**src/rtl/serial_core_wrap.sv**
```systemverilog
// Serial front end for a parallel core: serial in -> core_din, core_dout -> serial out.
// Optional even-parity trailer bit on sdo when SERIAL_PARITY_EN is defined.
module serial_core_wrap #(
  parameter int WIDTH      = 32,
  parameter int WORDS      = 1,
  parameter int PHASE_BITS = 2
) (
  input  logic                        clk,
  input  logic                        rst,
  input  logic                        sdi,
  input  logic                        de,
  input  logic                        ld,
  input  logic                        pa,
  input  logic                        qe,
  output logic                        sdo,
  output logic [PHASE_BITS-1:0]       po,
  output logic                        frame_busy,
  output logic                        ovf,
  output logic [WIDTH*WORDS-1:0]      core_din,
  output logic                        core_load,
  output logic                        core_pa,
  input  logic [WIDTH*WORDS-1:0]      core_dout,
  input  logic [PHASE_BITS-1:0]       core_phase
);

  localparam int N = WIDTH * WORDS;
`ifdef SERIAL_PARITY_EN
  localparam int FL = N + 1;
`else
  localparam int FL = N;
`endif
  localparam int CW = $clog2(FL + 1);

  logic [N-1:0]  sr_in;
  logic [FL-1:0] sr_out;
  logic [CW-1:0] cnt;

  function automatic logic even_parity(input logic [N-1:0] word);
    return ^word;
  endfunction

  // Input side: free-running deserializer, snapshot into core controls on de
  always_ff @(posedge clk or posedge rst) begin
    if (rst) begin
      sr_in     <= '0;
      core_din  <= '0;
      core_load <= 1'b0;
      core_pa   <= 1'b0;
    end else begin
      sr_in <= {sr_in[N-2:0], sdi};
      if (de) begin
        core_din  <= sr_in;
        core_load <= ld;
        core_pa   <= pa;
      end
    end
  end

  // Output side: qe restarts the frame (flagging overrun if more than the last bit was pending)
  always_ff @(posedge clk or posedge rst) begin
    if (rst) begin
      sr_out     <= '0;
      cnt        <= '0;
      po         <= '0;
      sdo        <= 1'b0;
      frame_busy <= 1'b0;
      ovf        <= 1'b0;
    end else begin
      sdo <= sr_out[FL-1];
      if (qe) begin
`ifdef SERIAL_PARITY_EN
        sr_out <= {core_dout, even_parity(core_dout)};
`else
        sr_out <= core_dout;
`endif
        po         <= core_phase;
        cnt        <= CW'(FL);
        frame_busy <= 1'b1;
        if ({1'b0, cnt} >= (CW+1)'(2)) begin
          ovf <= 1'b1;
        end
      end else begin
        sr_out <= sr_out << 1;
        if (cnt != '0) begin
          cnt <= cnt - CW'(1);
        end
        // busy tracks the post-edge counter being nonzero
        frame_busy <= ({1'b0, cnt} > (CW+1)'(1));
      end
    end
  end

endmodule

```
**config.mk**
```make
export PLATFORM = ihp-sg13g2
export DESIGN_NAME = serial_core_wrap
export DESIGN_NICKNAME = d
export VERILOG_FILES = /design/src/rtl/serial_core_wrap.sv
export SDC_FILE = /design/constraint.sdc
export NUM_CORES = 1
export LEC_CHECK = 0
export BUFFER_PORTS_ARGS = -buffer_cell sg13g2_buf_1
export CAP_MARGIN = 40
export CORE_AREA = 17 17 141 120
export CTS_CLUSTER_DIAMETER = 200
export DETAILED_ROUTE_END_ITERATION = 6
export DIE_AREA = 0 0 158 137
export GPL_TIMING_DRIVEN = 0
export PLACE_DENSITY = 0.94
export SETUP_SLACK_MARGIN = 0.5
export SYNTH_ARGS = -nofsm -noshare
export SYNTH_HDL_FRONTEND = slang
export SYNTH_SLANG_ARGS = --single-unit
```
**constraint.sdc**
```tcl
create_clock -name clk -period 5.5 [get_ports clk]
set_input_delay 1.1 -clock clk [delete_from_list [all_inputs] [get_ports clk]]
set_output_delay 1.1 -clock clk [all_outputs]
set_load 0.03 [all_outputs]
```
==> flow_metrics.py, run 1 <==
metrics = {
    "timing": {
        "slew_headroom_pct": 89.69,
        "max_freq_mhz": 557.0,
        "period_share_pct": 32.64,
        "number_of_max_slew_violations_in_the_final_report": 0,
        "timing.clock.skew_ns": 0.003370,
        "rsz_0062_raised_after_global_routing": "false",
        "drv_fanout": 1,
        "tns_ns": 0,
        "final_period_minus_worst_setup_slack_ns": 1.795,
        "worst_pin_slew_ns": 0.2585,
        "finalHoldViolCount": 0,
        "final-setup-viol-count": 0,
    },
    "setup_path": {
        "worst-endpoint-arrival_ns": 0.70,
        "worstPathMaxFanout": 2,
        "crit_path_cells": "buf_1",
        "worstPathRequired_ns": 4.40,
        "max_stage_delay_ns": 0.20,
        "worst-path-buf-inv": 1,
        "worst_path_max_delay_cell": "dfrbpq_1",
        "critPathCaptureType": "output port",
        "timing.critical_path.from_type": "flop",
        "crit_type": "reg -> out",
        "timing.critical_path.max_delay_family": "flip-flops",
    },
    "placed_design": {
        "gpl.final_weighted_congestion": 0.5236,
        "place.detailed.hpwl_mm": 7.722,
        "port-buffer-count": 77,
    },
    "yosys": {
        "mapped_cells": 212,
        "synth-warning-count": 1,
        "synth_seq_cells": 109,
        "synth.distinct_cells": 17,
        "post_synth_main_area_contributors": "dfrbpq_1 76%, mux2_1 17%, buf_8 2.4%, a21oi_1 0.52%, nand2b_1 0.52%",
        "synth_nets": 253,
        "synthDominantCellAreaShare_pct": 76.26,
        "synth_area_um2": 7002,
        "synth-seq-area-share_pct": 76.26,
        "post_synthesis_average_cell_area_um2": 33.03,
        "synth.largest_area_cell": "dfrbpq_1",
    },
    "floorplanning": {
        "initial_core_utilization_pct": 57.75,
        "die_h_um": 137,
        "die_width_um": 158,
        "core-area_um2": 12120,
        "well_tap_count": 0,
        "area_enclosed_by_the_die_boundary_um2": 21650,
        "std_cell_rows": 26,
        "boundaryPins": 80,
    },
    "clock_tree": {
        "cts_max_level": 4,
        "cts.root.buffer_cell": "buf_4",
        "clk_path_buf_depth": 2,
        "worst_skew_pair.late_latency_ns": 0.33,
        "clock_slew_at_the_register_clock_pins_of_the_worst_setup_and_hold_paths_ns": 0.04,
        "tritoncts": "done",
        "cts_post_setup_buffers_inserted": 0,
        "clock_sinks": 109,
        "cts_repair_resizes": 0,
        "postCtsHoldBufs": 0,
        "cts_inserted_buffers": 17,
    },
    "finish": {
        "mostFrequentLayoutCells": "109 x dfrbpq_1, 103 x buf_1, 67 x mux2_1",
        "most_common_library_cell_in_the_layout_ignoring_fill_and_taps": "dfrbpq_1",
        "sequential_cell_area_um2": 5340,
        "fillCellCount": 503,
        "layout.nets": 375,
        "post_route_cells_drive_above_1_share_pct": 8.060,
        "multiInputGateArea_um2": 1462,
        "diodes": 0,
        "flow.area_growth_from_synthesis_pct": 16.51,
    },
    "routing": {
        "detailroute.via_count": 1911,
        "post_drt_wl_per_cell_um": 30.74,
        "post-route-drc-count": 0,
        "via_density_per_instance": 5.704,
        "drt_first_pass_iters": 4,
        "drt_iter0_drc": 53,
        "ant_nets": 0,
        "routed_wl_mm": 10.30,
    },
    "power_and_ir_drop": {
        "static-leakage-power_uw": 0.3148,
        "power.density_nw_per_um2": 210.3,
        "total_power_uw": 1716,
        "irDropWorstVdd_v": 0.002359,
    },
    "job": {
        "max_cap_violations": 0,
    },
    "global_routing": {
        "via_count_of_the_first_global_routing_pass": 2262,
        "pin_count_of_the_biggest_net_entering_global_routing": 17,
        "overflow": 0,
        "antenna_found_initial": 0,
        "grt_first_pass_wirelength_mm": 16.05,
        "globalRouteTotalUtil_pct": 6.722,
    },
    "worst_hold_path": {
        "hold_class": "reg -> reg",
    },
    "status": {
        "failed_checks": "fanout limit",
        "status": "finished, violations left",
    },
}
-- path summary, 6_finish.rpt --
| kind | to | slack (ns) | cells past startpoint | start |
|---|---|---|---|---|
| worst min register to register | sdo | 0.20 | 0 | sr_out[31] |
| worst min-delay path | sdo | 0.20 | 0 | sr_out[31] |
| worst max register to register | cnt[3] | 4.72 | 3 | cnt[1] |
| min in group asynchronous | sr_out[16] | 1.28 | 4 | rst |
| max in group asynchronous | cnt[0] | 3.83 | 5 | rst |
| worst max-delay path | core_din[0] | 3.70 | 1 | core_din[0] |
-- routing by layer --
metal	up-vias	share of wire [%]	wire, um	GRT usage, %
Metal4	0	0.049	5	0
Metal1	1074	-	-	-
Metal2	835	56	5783	16.57
Metal3	2	44	4508	10.81
Metal5	-	0	0	0
-- power breakdown --
part	internal [uW]	total, uW	switching (uW)
sequential	1140	1170	29.8
combinational	65.8	143	76.7
clock	221	401	180
-- through the flow --
step | setup WS [ns] | utilization, % | hold slack (ns) | cell area, um2 | instances
floorplan | 2.320 | - | 0.1836 | 7002 | 212
global placement | 1.752 | 62.36 | 0.1892 | 7561 | 289
detailed placement | 3.489 | 63.92 | 0.1889 | 7749 | 315
CTS | 3.692 | 67.29 | 0.1992 | 8158 | 335
global route | 3.644 | 67.29 | 0.2010 | 8158 | 335
finish | 3.705 | 67.29 | 0.1999 | 8158 | 335
-- kinds of logic (layout without fill, tap and decap cells) --
| family | after synthesis | count (layout) | synth area share (%) |
|---|---|---|---|
| flip-flops | 109 | 109 | 76.26 |
| multiplexers | 67 | 67 | 17.36 |
| AND/OR/NAND/NOR | 18 | 18 | 2.488 |
| buffers and inverters | 10 | 133 | 2.850 |
| AO/OA/AOI/OAI | 8 | 8 | 1.037 |
-- cell type report --
| type | instances | share of cell area, % |
|---|---|---|
| sequential | 109 | 65.46 |
| multi-input combinational | 93 | 17.93 |
| timing repair buffer | 103 | 9.164 |
| clock buffer | 17 | 4.804 |
| buffer | 9 | 2.380 |
| clock inverter | 3 | 0.2002 |
| inverter | 1 | 0.06673 |
-- state kept, by name, summed over array words and instances (netlist names) --
| signal | flops |
|---|---|
| po | 2 |
| cnt | 6 |
| core_pa | 1 |
| core_din | 32 |
| core_load | 1 |
| sr_in | 32 |
| sr_out | 32 |
| frame_busy | 1 |
| sdo | 1 |
| ovf | 1 |
-- synth_stat cells (all sizes together) --
cell type and instances:
nand2 2, o21ai 4, nand2b 4, nor3 2, mux2 67, and2 1, a21oi 4, nand3b 1
nor2 4, or2 1, or4 1, buf 9, dfrbpq 109, nand3 1, nor4 1, inv 1
(Power assumes the default switching activity.)
==> run 2, diff against run 1 <==
--- a/config.mk
+++ b/config.mk
@@ -7,12 +7,12 @@
 export LEC_CHECK = 0
 export BUFFER_PORTS_ARGS = -buffer_cell sg13g2_buf_1
 export CAP_MARGIN = 40
-export CORE_AREA = 17 17 141 120
+export CORE_AREA = 17 17 154 130
 export CTS_CLUSTER_DIAMETER = 200
 export DETAILED_ROUTE_END_ITERATION = 6
-export DIE_AREA = 0 0 158 137
+export DIE_AREA = 0 0 171 147
 export GPL_TIMING_DRIVEN = 0
-export PLACE_DENSITY = 0.94
+export PLACE_DENSITY = 0.83
 export SETUP_SLACK_MARGIN = 0.5
 export SYNTH_ARGS = -nofsm -noshare
 export SYNTH_HDL_FRONTEND = slang
==> constraint.sdc (replaced) <==
create_clock -name clk -period 1.65 [get_ports clk]
set_input_delay 0.33 -clock clk [delete_from_list [all_inputs] [get_ports clk]]
set_output_delay 0.33 -clock clk [all_outputs]
set_load 0.03 [all_outputs]
==> flow_metrics.py, run 2 (synthesis gave the netlist of run 1 again) <==
metrics = {
    "status": {
        "status": "finished, violations left",
        "failed_checks": "fanout limit",
    },
    "timing": {
        "timing.hold.ws_ns": 0.07715,
        "max_freq_mhz": 946.1,
        "final-setup-viol-count": 0,
        "rsz_0062_raised_after_global_routing": "false",
        "finalHoldViolCount": 0,
        "final_period_minus_worst_setup_slack_ns": 1.057,
        "tns_ns": 0,
        "period_share_pct": 64.06,
        "slew_headroom_pct": 88.97,
        "drv_fanout": 1,
        "number_of_max_slew_violations_in_the_final_report": 0,
        "worst_pin_slew_ns": 0.2765,
        "timing.clock.skew_ns": 0.003764,
    },
    "placed_design": {
        "port-buffer-count": 77,
        "place.detailed.hpwl_mm": 7.760,
        "place.detailed.instances": 316,
        "gpl.final_weighted_congestion": 0.5189,
    },
    "routing": {
        "via_density_per_instance": 5.890,
        "ant_nets": 0,
        "post_drt_wl_per_cell_um": 30.57,
        "drt_first_pass_iters": 4,
        "detailroute.via_count": 1979,
        "routed_wl_mm": 10.27,
        "post-route-drc-count": 0,
        "drt_iter0_drc": 63,
    },
    "setup_path": {
        "timing.critical_path.from_type": "input pin",
        "r2r-start": "cnt[3]",
        "rr_worst_depth": 3,
        "worst-r2r-setup-slack_ns": 0.88,
        "path_depth": 7,
        "critical_path.most_common_cell": "buf_1",
        "worst-endpoint-arrival_ns": 1.24,
        "worst-path-buf-inv": 7,
        "worstPathMaxFanout": 8,
        "worstReg2RegEnd": "frame_busy",
        "worst_path_max_delay_cell": "buf_2",
        "crit_path_cells": "buf_1 -> inv_4 -> buf_1 -> buf_1 -> buf_1 -> buf_1 -> buf_2",
        "max_stage_delay_ns": 0.21,
        "timing.critical_path.from": "rst",
        "crit_type": "in -> async",
        "timing.critical_path.max_delay_family": "buffers and inverters",
        "critPathCaptureType": "async pin",
        "timing.critical_path.to": "sr_in[30]",
        "worstPathRequired_ns": 1.83,
    },
    "floorplanning": {
        "well_tap_count": 0,
        "core-area_um2": 14940,
        "area_enclosed_by_the_die_boundary_um2": 25140,
        "boundaryPins": 80,
        "initial_core_utilization_pct": 46.86,
        "std_cell_rows": 29,
        "die_width_um": 171,
        "die_h_um": 147,
    },
    "clock_tree": {
        "worst_skew_pair.late_latency_ns": 0.33,
        "cts_inserted_buffers": 17,
        "cts_max_level": 4,
        "clock_slew_at_the_register_clock_pins_of_the_worst_setup_and_hold_paths_ns": 0.04,
        "postCtsHoldBufs": 0,
        "cts_post_setup_buffers_inserted": 0,
        "clock_sinks": 109,
        "tritoncts": "done",
        "clk_path_buf_depth": 2,
        "cts_repair_resizes": 2,
        "cts.root.buffer_cell": "buf_4",
    },
    "finish": {
        "post_route_cells_drive_above_1_share_pct": 8.929,
        "most_common_library_cell_in_the_layout_ignoring_fill_and_taps": "dfrbpq_1",
        "flow.area_growth_from_synthesis_pct": 16.74,
        "fillCellCount": 742,
        "diodes": 0,
        "mostFrequentLayoutCells": "109 x dfrbpq_1, 102 x buf_1, 67 x mux2_1",
        "layout_top_registers": "core_din (32), sr_in (32), sr_out (32)",
        "layout.nets": 376,
        "finalCoreUtilization_pct": 54.70,
        "post_layout_nonfiller_instances": 336,
    },
    "global_routing": {
        "overflow": 0,
        "pin_count_of_the_biggest_net_entering_global_routing": 17,
        "via_count_of_the_first_global_routing_pass": 2306,
        "antenna_found_initial": 0,
        "globalRouteTotalUtil_pct": 5.856,
        "grt_first_pass_wirelength_mm": 16.27,
    },
    "job": {
        "max_cap_violations": 0,
    },
    "power_and_ir_drop": {
        "irDropWorstVdd_v": 0.004244,
        "static-leakage-power_uw": 0.4826,
        "power.density_nw_per_um2": 699.5,
    },
    "worst_hold_path": {
        "hold_class": "in -> reg",
    },
}
[run 2: cell count changes in the layout (fill, tap and decap cells not counted)]
| cell | delta |
|---|---|
| buf_1 | -1 |
| buf_2 | +2 |
| inv_1 | -1 |
| inv_4 | +1 |
[run 2: through the flow]
step                      worst slack [ns]  area (um2)  total power [uW]
final                               0.5930        8174              5718
after global routing                0.5156        8174              5917
after CTS                           0.5724        8174              5768
after detailed placement            0.1381        7762              4421
after global placement              0.3773        7566              4382
after floorplan                     0.6415        7007              4257
[run 2: worst register-to-register path: cells and delay by family (launching register included)]
kind	cells	stage delay (ns)
simple gates	3	0.44
flops	1	0.22
[run 2: worst min path at each step]
stage	start	to	slack, ns	cells after the start
after floorplan	sr_out[31]	sdo	0.18	0
after global placement	sr_out[31]	sdo	0.19	0
after detailed placement	sr_out[31]	sdo	0.19	0
after CTS	sdi	sr_in[0]	0.06	1
after global routing	sdi	sr_in[0]	0.04	1
final	sdi	sr_in[0]	0.08	1
[run 2: final cells by class]
cell class	count	area (um2)	area share [%]
multi-input cells	93	1462	17.89
flip-flops and latches	109	5340	65.33
clock inverters	3	16.33	0.1998
clock buffers	17	391.9	4.795
inverters	1	10.89	0.1332
plain buffers	9	194.1	2.375
repair buffers	104	758.4	9.279
[run 2: metal layers]
layer	share of wire, %	vias to the layer above	routed length (um)	track usage [%]
Metal1	-	1075	-	-
Metal2	55	894	5610	14.57
Metal3	45	8	4638	9.380
Metal4	0.16	2	16	0
Metal5	0.068	-	7	0
[run 2: report_power, final]
part	total (uW)	switching, uW	internal, uW
clock network	1340	599	737
registers	3910	98.4	3810
logic	475	255	220
total	5720	953	4760
==> run 3, diff against run 2 <==
--- a/config.mk
+++ b/config.mk
@@ -5,6 +5,7 @@
 export SDC_FILE = /design/constraint.sdc
 export NUM_CORES = 1
 export LEC_CHECK = 0
+export ABC_AREA = 1
 export BUFFER_PORTS_ARGS = -buffer_cell sg13g2_buf_1
 export CAP_MARGIN = 40
 export CORE_AREA = 17 17 154 130
==> constraint.sdc (replaced) <==
create_clock -name clk -period 0.87 [get_ports clk]
set_input_delay 0.174 -clock clk [delete_from_list [all_inputs] [get_ports clk]]
set_output_delay 0.174 -clock clk [all_outputs]
set_load 0.03 [all_outputs]
==> flow_metrics.py, run 3 <==
metrics = {
    "status": {
        "status": "finished, violations left",
        "failed_checks": "hold timing, fanout limit",
    },
    "setup_path": {
        "worst-endpoint-arrival_ns": 0.63,
        "worstPathRequired_ns": 0.70,
        "crit_type": "reg -> out",
        "crit_path_cells": "buf_8",
        "worst-r2r-setup-slack_ns": 0.15,
        "timing.critical_path.max_delay_family": "flip-flops",
        "worst_path_max_delay_cell": "dfrbpq_2",
        "max_stage_delay_ns": 0.20,
        "timing.critical_path.from_type": "flop",
        "worstPathMaxFanout": 2,
        "critPathCaptureType": "output port",
        "worst-path-buf-inv": 1,
    },
    "yosys": {
        "post_synth_most_frequent_cells": "109 x dfrbpq_1, 67 x mux2_1, 9 x nand2_1, 7 x buf_8, 6 x inv_1",
        "synth.distinct_cells": 16,
        "synth.largest_area_cell": "dfrbpq_1",
        "post_synth_main_area_contributors": "dfrbpq_1 76%, mux2_1 17%, buf_8 2.3%, nand2_1 0.93%, nand3_1 0.65%",
        "post_synthesis_average_cell_area_um2": 32.23,
        "mapped_cells": 218,
        "synthDominantCellAreaShare_pct": 75.99,
        "synth_area_um2": 7027,
        "synth_nets": 259,
        "dominantRegCellSynth": "dfrbpq_1",
        "synth-seq-area-share_pct": 75.99,
        "synth_seq_cells": 109,
        "synth.most_common_cell": "dfrbpq_1",
        "synth-warning-count": 1,
    },
    "routing": {
        "detailroute.via_count": 2176,
        "post_drt_wl_per_cell_um": 30.33,
        "drt_first_pass_iters": 4,
        "post-route-drc-count": 0,
        "routed_wl_mm": 11.95,
        "via_density_per_instance": 5.523,
        "drt_iter0_drc": 118,
        "ant_nets": 0,
    },
    "finish": {
        "layout.nets": 422,
        "post_route_cells_drive_above_1_share_pct": 41.12,
        "finalCoreUtilization_pct": 68.01,
        "most_common_library_cell_in_the_layout_ignoring_fill_and_taps": "buf_1",
        "flow.area_growth_from_synthesis_pct": 44.62,
        "mostFrequentLayoutCells": "74 x buf_1, 67 x mux2_1, 63 x dfrbpq_1",
        "post_layout_nonfiller_instances": 394,
        "diodes": 0,
        "layout_top_registers": "core_din (32), sr_in (32), sr_out (32)",
    },
    "power_and_ir_drop": {
        "irDropWorstVdd_v": 0.006927,
        "static-leakage-power_uw": 0.4175,
        "total_power_uw": 11870,
        "power.density_nw_per_um2": 1168,
    },
    "timing": {
        "period_share_pct": 92.14,
        "max_freq_mhz": 1247,
        "final-setup-viol-count": 0,
        "number_of_max_slew_violations_in_the_final_report": 0,
        "rsz_0062_raised_after_global_routing": "true",
        "slew_headroom_pct": 92.25,
        "tns_ns": 0,
        "finalHoldViolCount": 1,
        "drv_fanout": 1,
        "timing.clock.skew_ns": 0.004941,
        "worst_pin_slew_ns": 0.1944,
        "final_period_minus_worst_setup_slack_ns": 0.8016,
        "timing.hold.ws_ns": -0.02252,
    },
    "floorplanning": {
        "initial_core_utilization_pct": 47.03,
        "area_enclosed_by_the_die_boundary_um2": 25140,
        "std_cell_rows": 29,
        "core-area_um2": 14940,
        "boundaryPins": 80,
        "die_h_um": 147,
        "die_width_um": 171,
        "well_tap_count": 0,
    },
    "clock_tree": {
        "worst_skew_pair.late_latency_ns": 0.34,
        "cts_max_level": 4,
        "clock_sinks": 109,
        "cts.root.buffer_cell": "buf_4",
        "clock_slew_at_the_register_clock_pins_of_the_worst_setup_and_hold_paths_ns": 0.04,
        "tritoncts": "done",
        "cts_inserted_buffers": 17,
        "postCtsHoldBufs": 1,
        "clk_path_buf_depth": 2,
    },
    "global_routing": {
        "pin_count_of_the_biggest_net_entering_global_routing": 17,
        "overflow": 0,
        "grt_first_pass_wirelength_mm": 18.89,
        "globalRouteTotalUtil_pct": 6.884,
        "antenna_found_initial": 0,
        "via_count_of_the_first_global_routing_pass": 2476,
    },
    "worst_hold_path": {
        "hold_class": "in -> reg",
    },
    "job": {
        "max_cap_violations": 0,
    },
    "placed_design": {
        "port-buffer-count": 77,
        "place.detailed.hpwl_mm": 7.796,
        "gpl.final_weighted_congestion": 0.4978,
        "place.detailed.instances": 320,
    },
}
[run 3: area by class of cell]
cell class                 count  area (um2)
timing repair buffer         144        2353
clock inverter                 3       16.33
inverter                       6       63.50
sequential                   109        5423
fill                         598        4781
clock buffer                  29       479.0
multi-input combinational     95        1486
buffer                         8       341.1
[run 3: path summary, 6_finish.rpt]
| check | startpoint | endpoint | depth (start not counted) |
|---|---|---|---|
| worst max register to register | cnt[5] | cnt[3] | 4 |
| max in group asynchronous | rst | core_din[8] | 6 |
| worst min register to register | sr_out[31] | sdo | 0 |
| worst max-delay path | core_din[7] | core_din[7] | 1 |
| min in group asynchronous | rst | sr_out[8] | 3 |
| worst min-delay path | core_dout[0] | sr_out[0] | 3 |
[run 3: kinds of logic after synthesis]
family | count (synthesis) | synth area share, %
AOI/OAI and AO/OA | 1 | 0.1807
xor gates and xnor gates | 1 | 0.2066
buffers and inverters | 14 | 3.021
DFF | 109 | 75.99
muxes | 67 | 17.30
and+or+nand+nor | 26 | 3.305
[run 3: power breakdown]
group	internal, uW	switching (uW)	total, uW
Combinational	953	646	1600
Sequential	7290	202	7490
Clock	1550	1220	2770
Total	9800	2070	11900
[run 3: repair_timing]
item / CTS / global route
setup buffers: 30 / 11
gates cloned: 0 / 0
hold endpoints to repair: 2 / 13
gates resized for setup: 204 / 16
endpoints found under the setup margin: 223 / 114
pin swaps: 5 / 1
[run 3: layer usage]
metal	wire length [um]	share of wire, %	vias up	GRT usage [%]
Metal1	-	-	1184	-
Metal2	7060	59	984	17.95
Metal3	4854	41	8	10.38
Metal4	34	0.28	0	0
Metal5	0	0	-	0
[run 3: per-stage QoR]
step	area [um2]	worst slack (ns)
3_3_place_gp	7860	0.1024
4_1_cts	10040	0.06001
6_report	10160	0.06839
3_5_place_dp	8041	-0.6586
2_1_floorplan	7301	0.2283
5_1_grt	10160	0.007659
[run 3: worst reg2reg max path, delay by kind of cell (launching register included)]
family | cells | stage delay [ns]
simple gates | 4 | 0.41
flops | 1 | 0.19
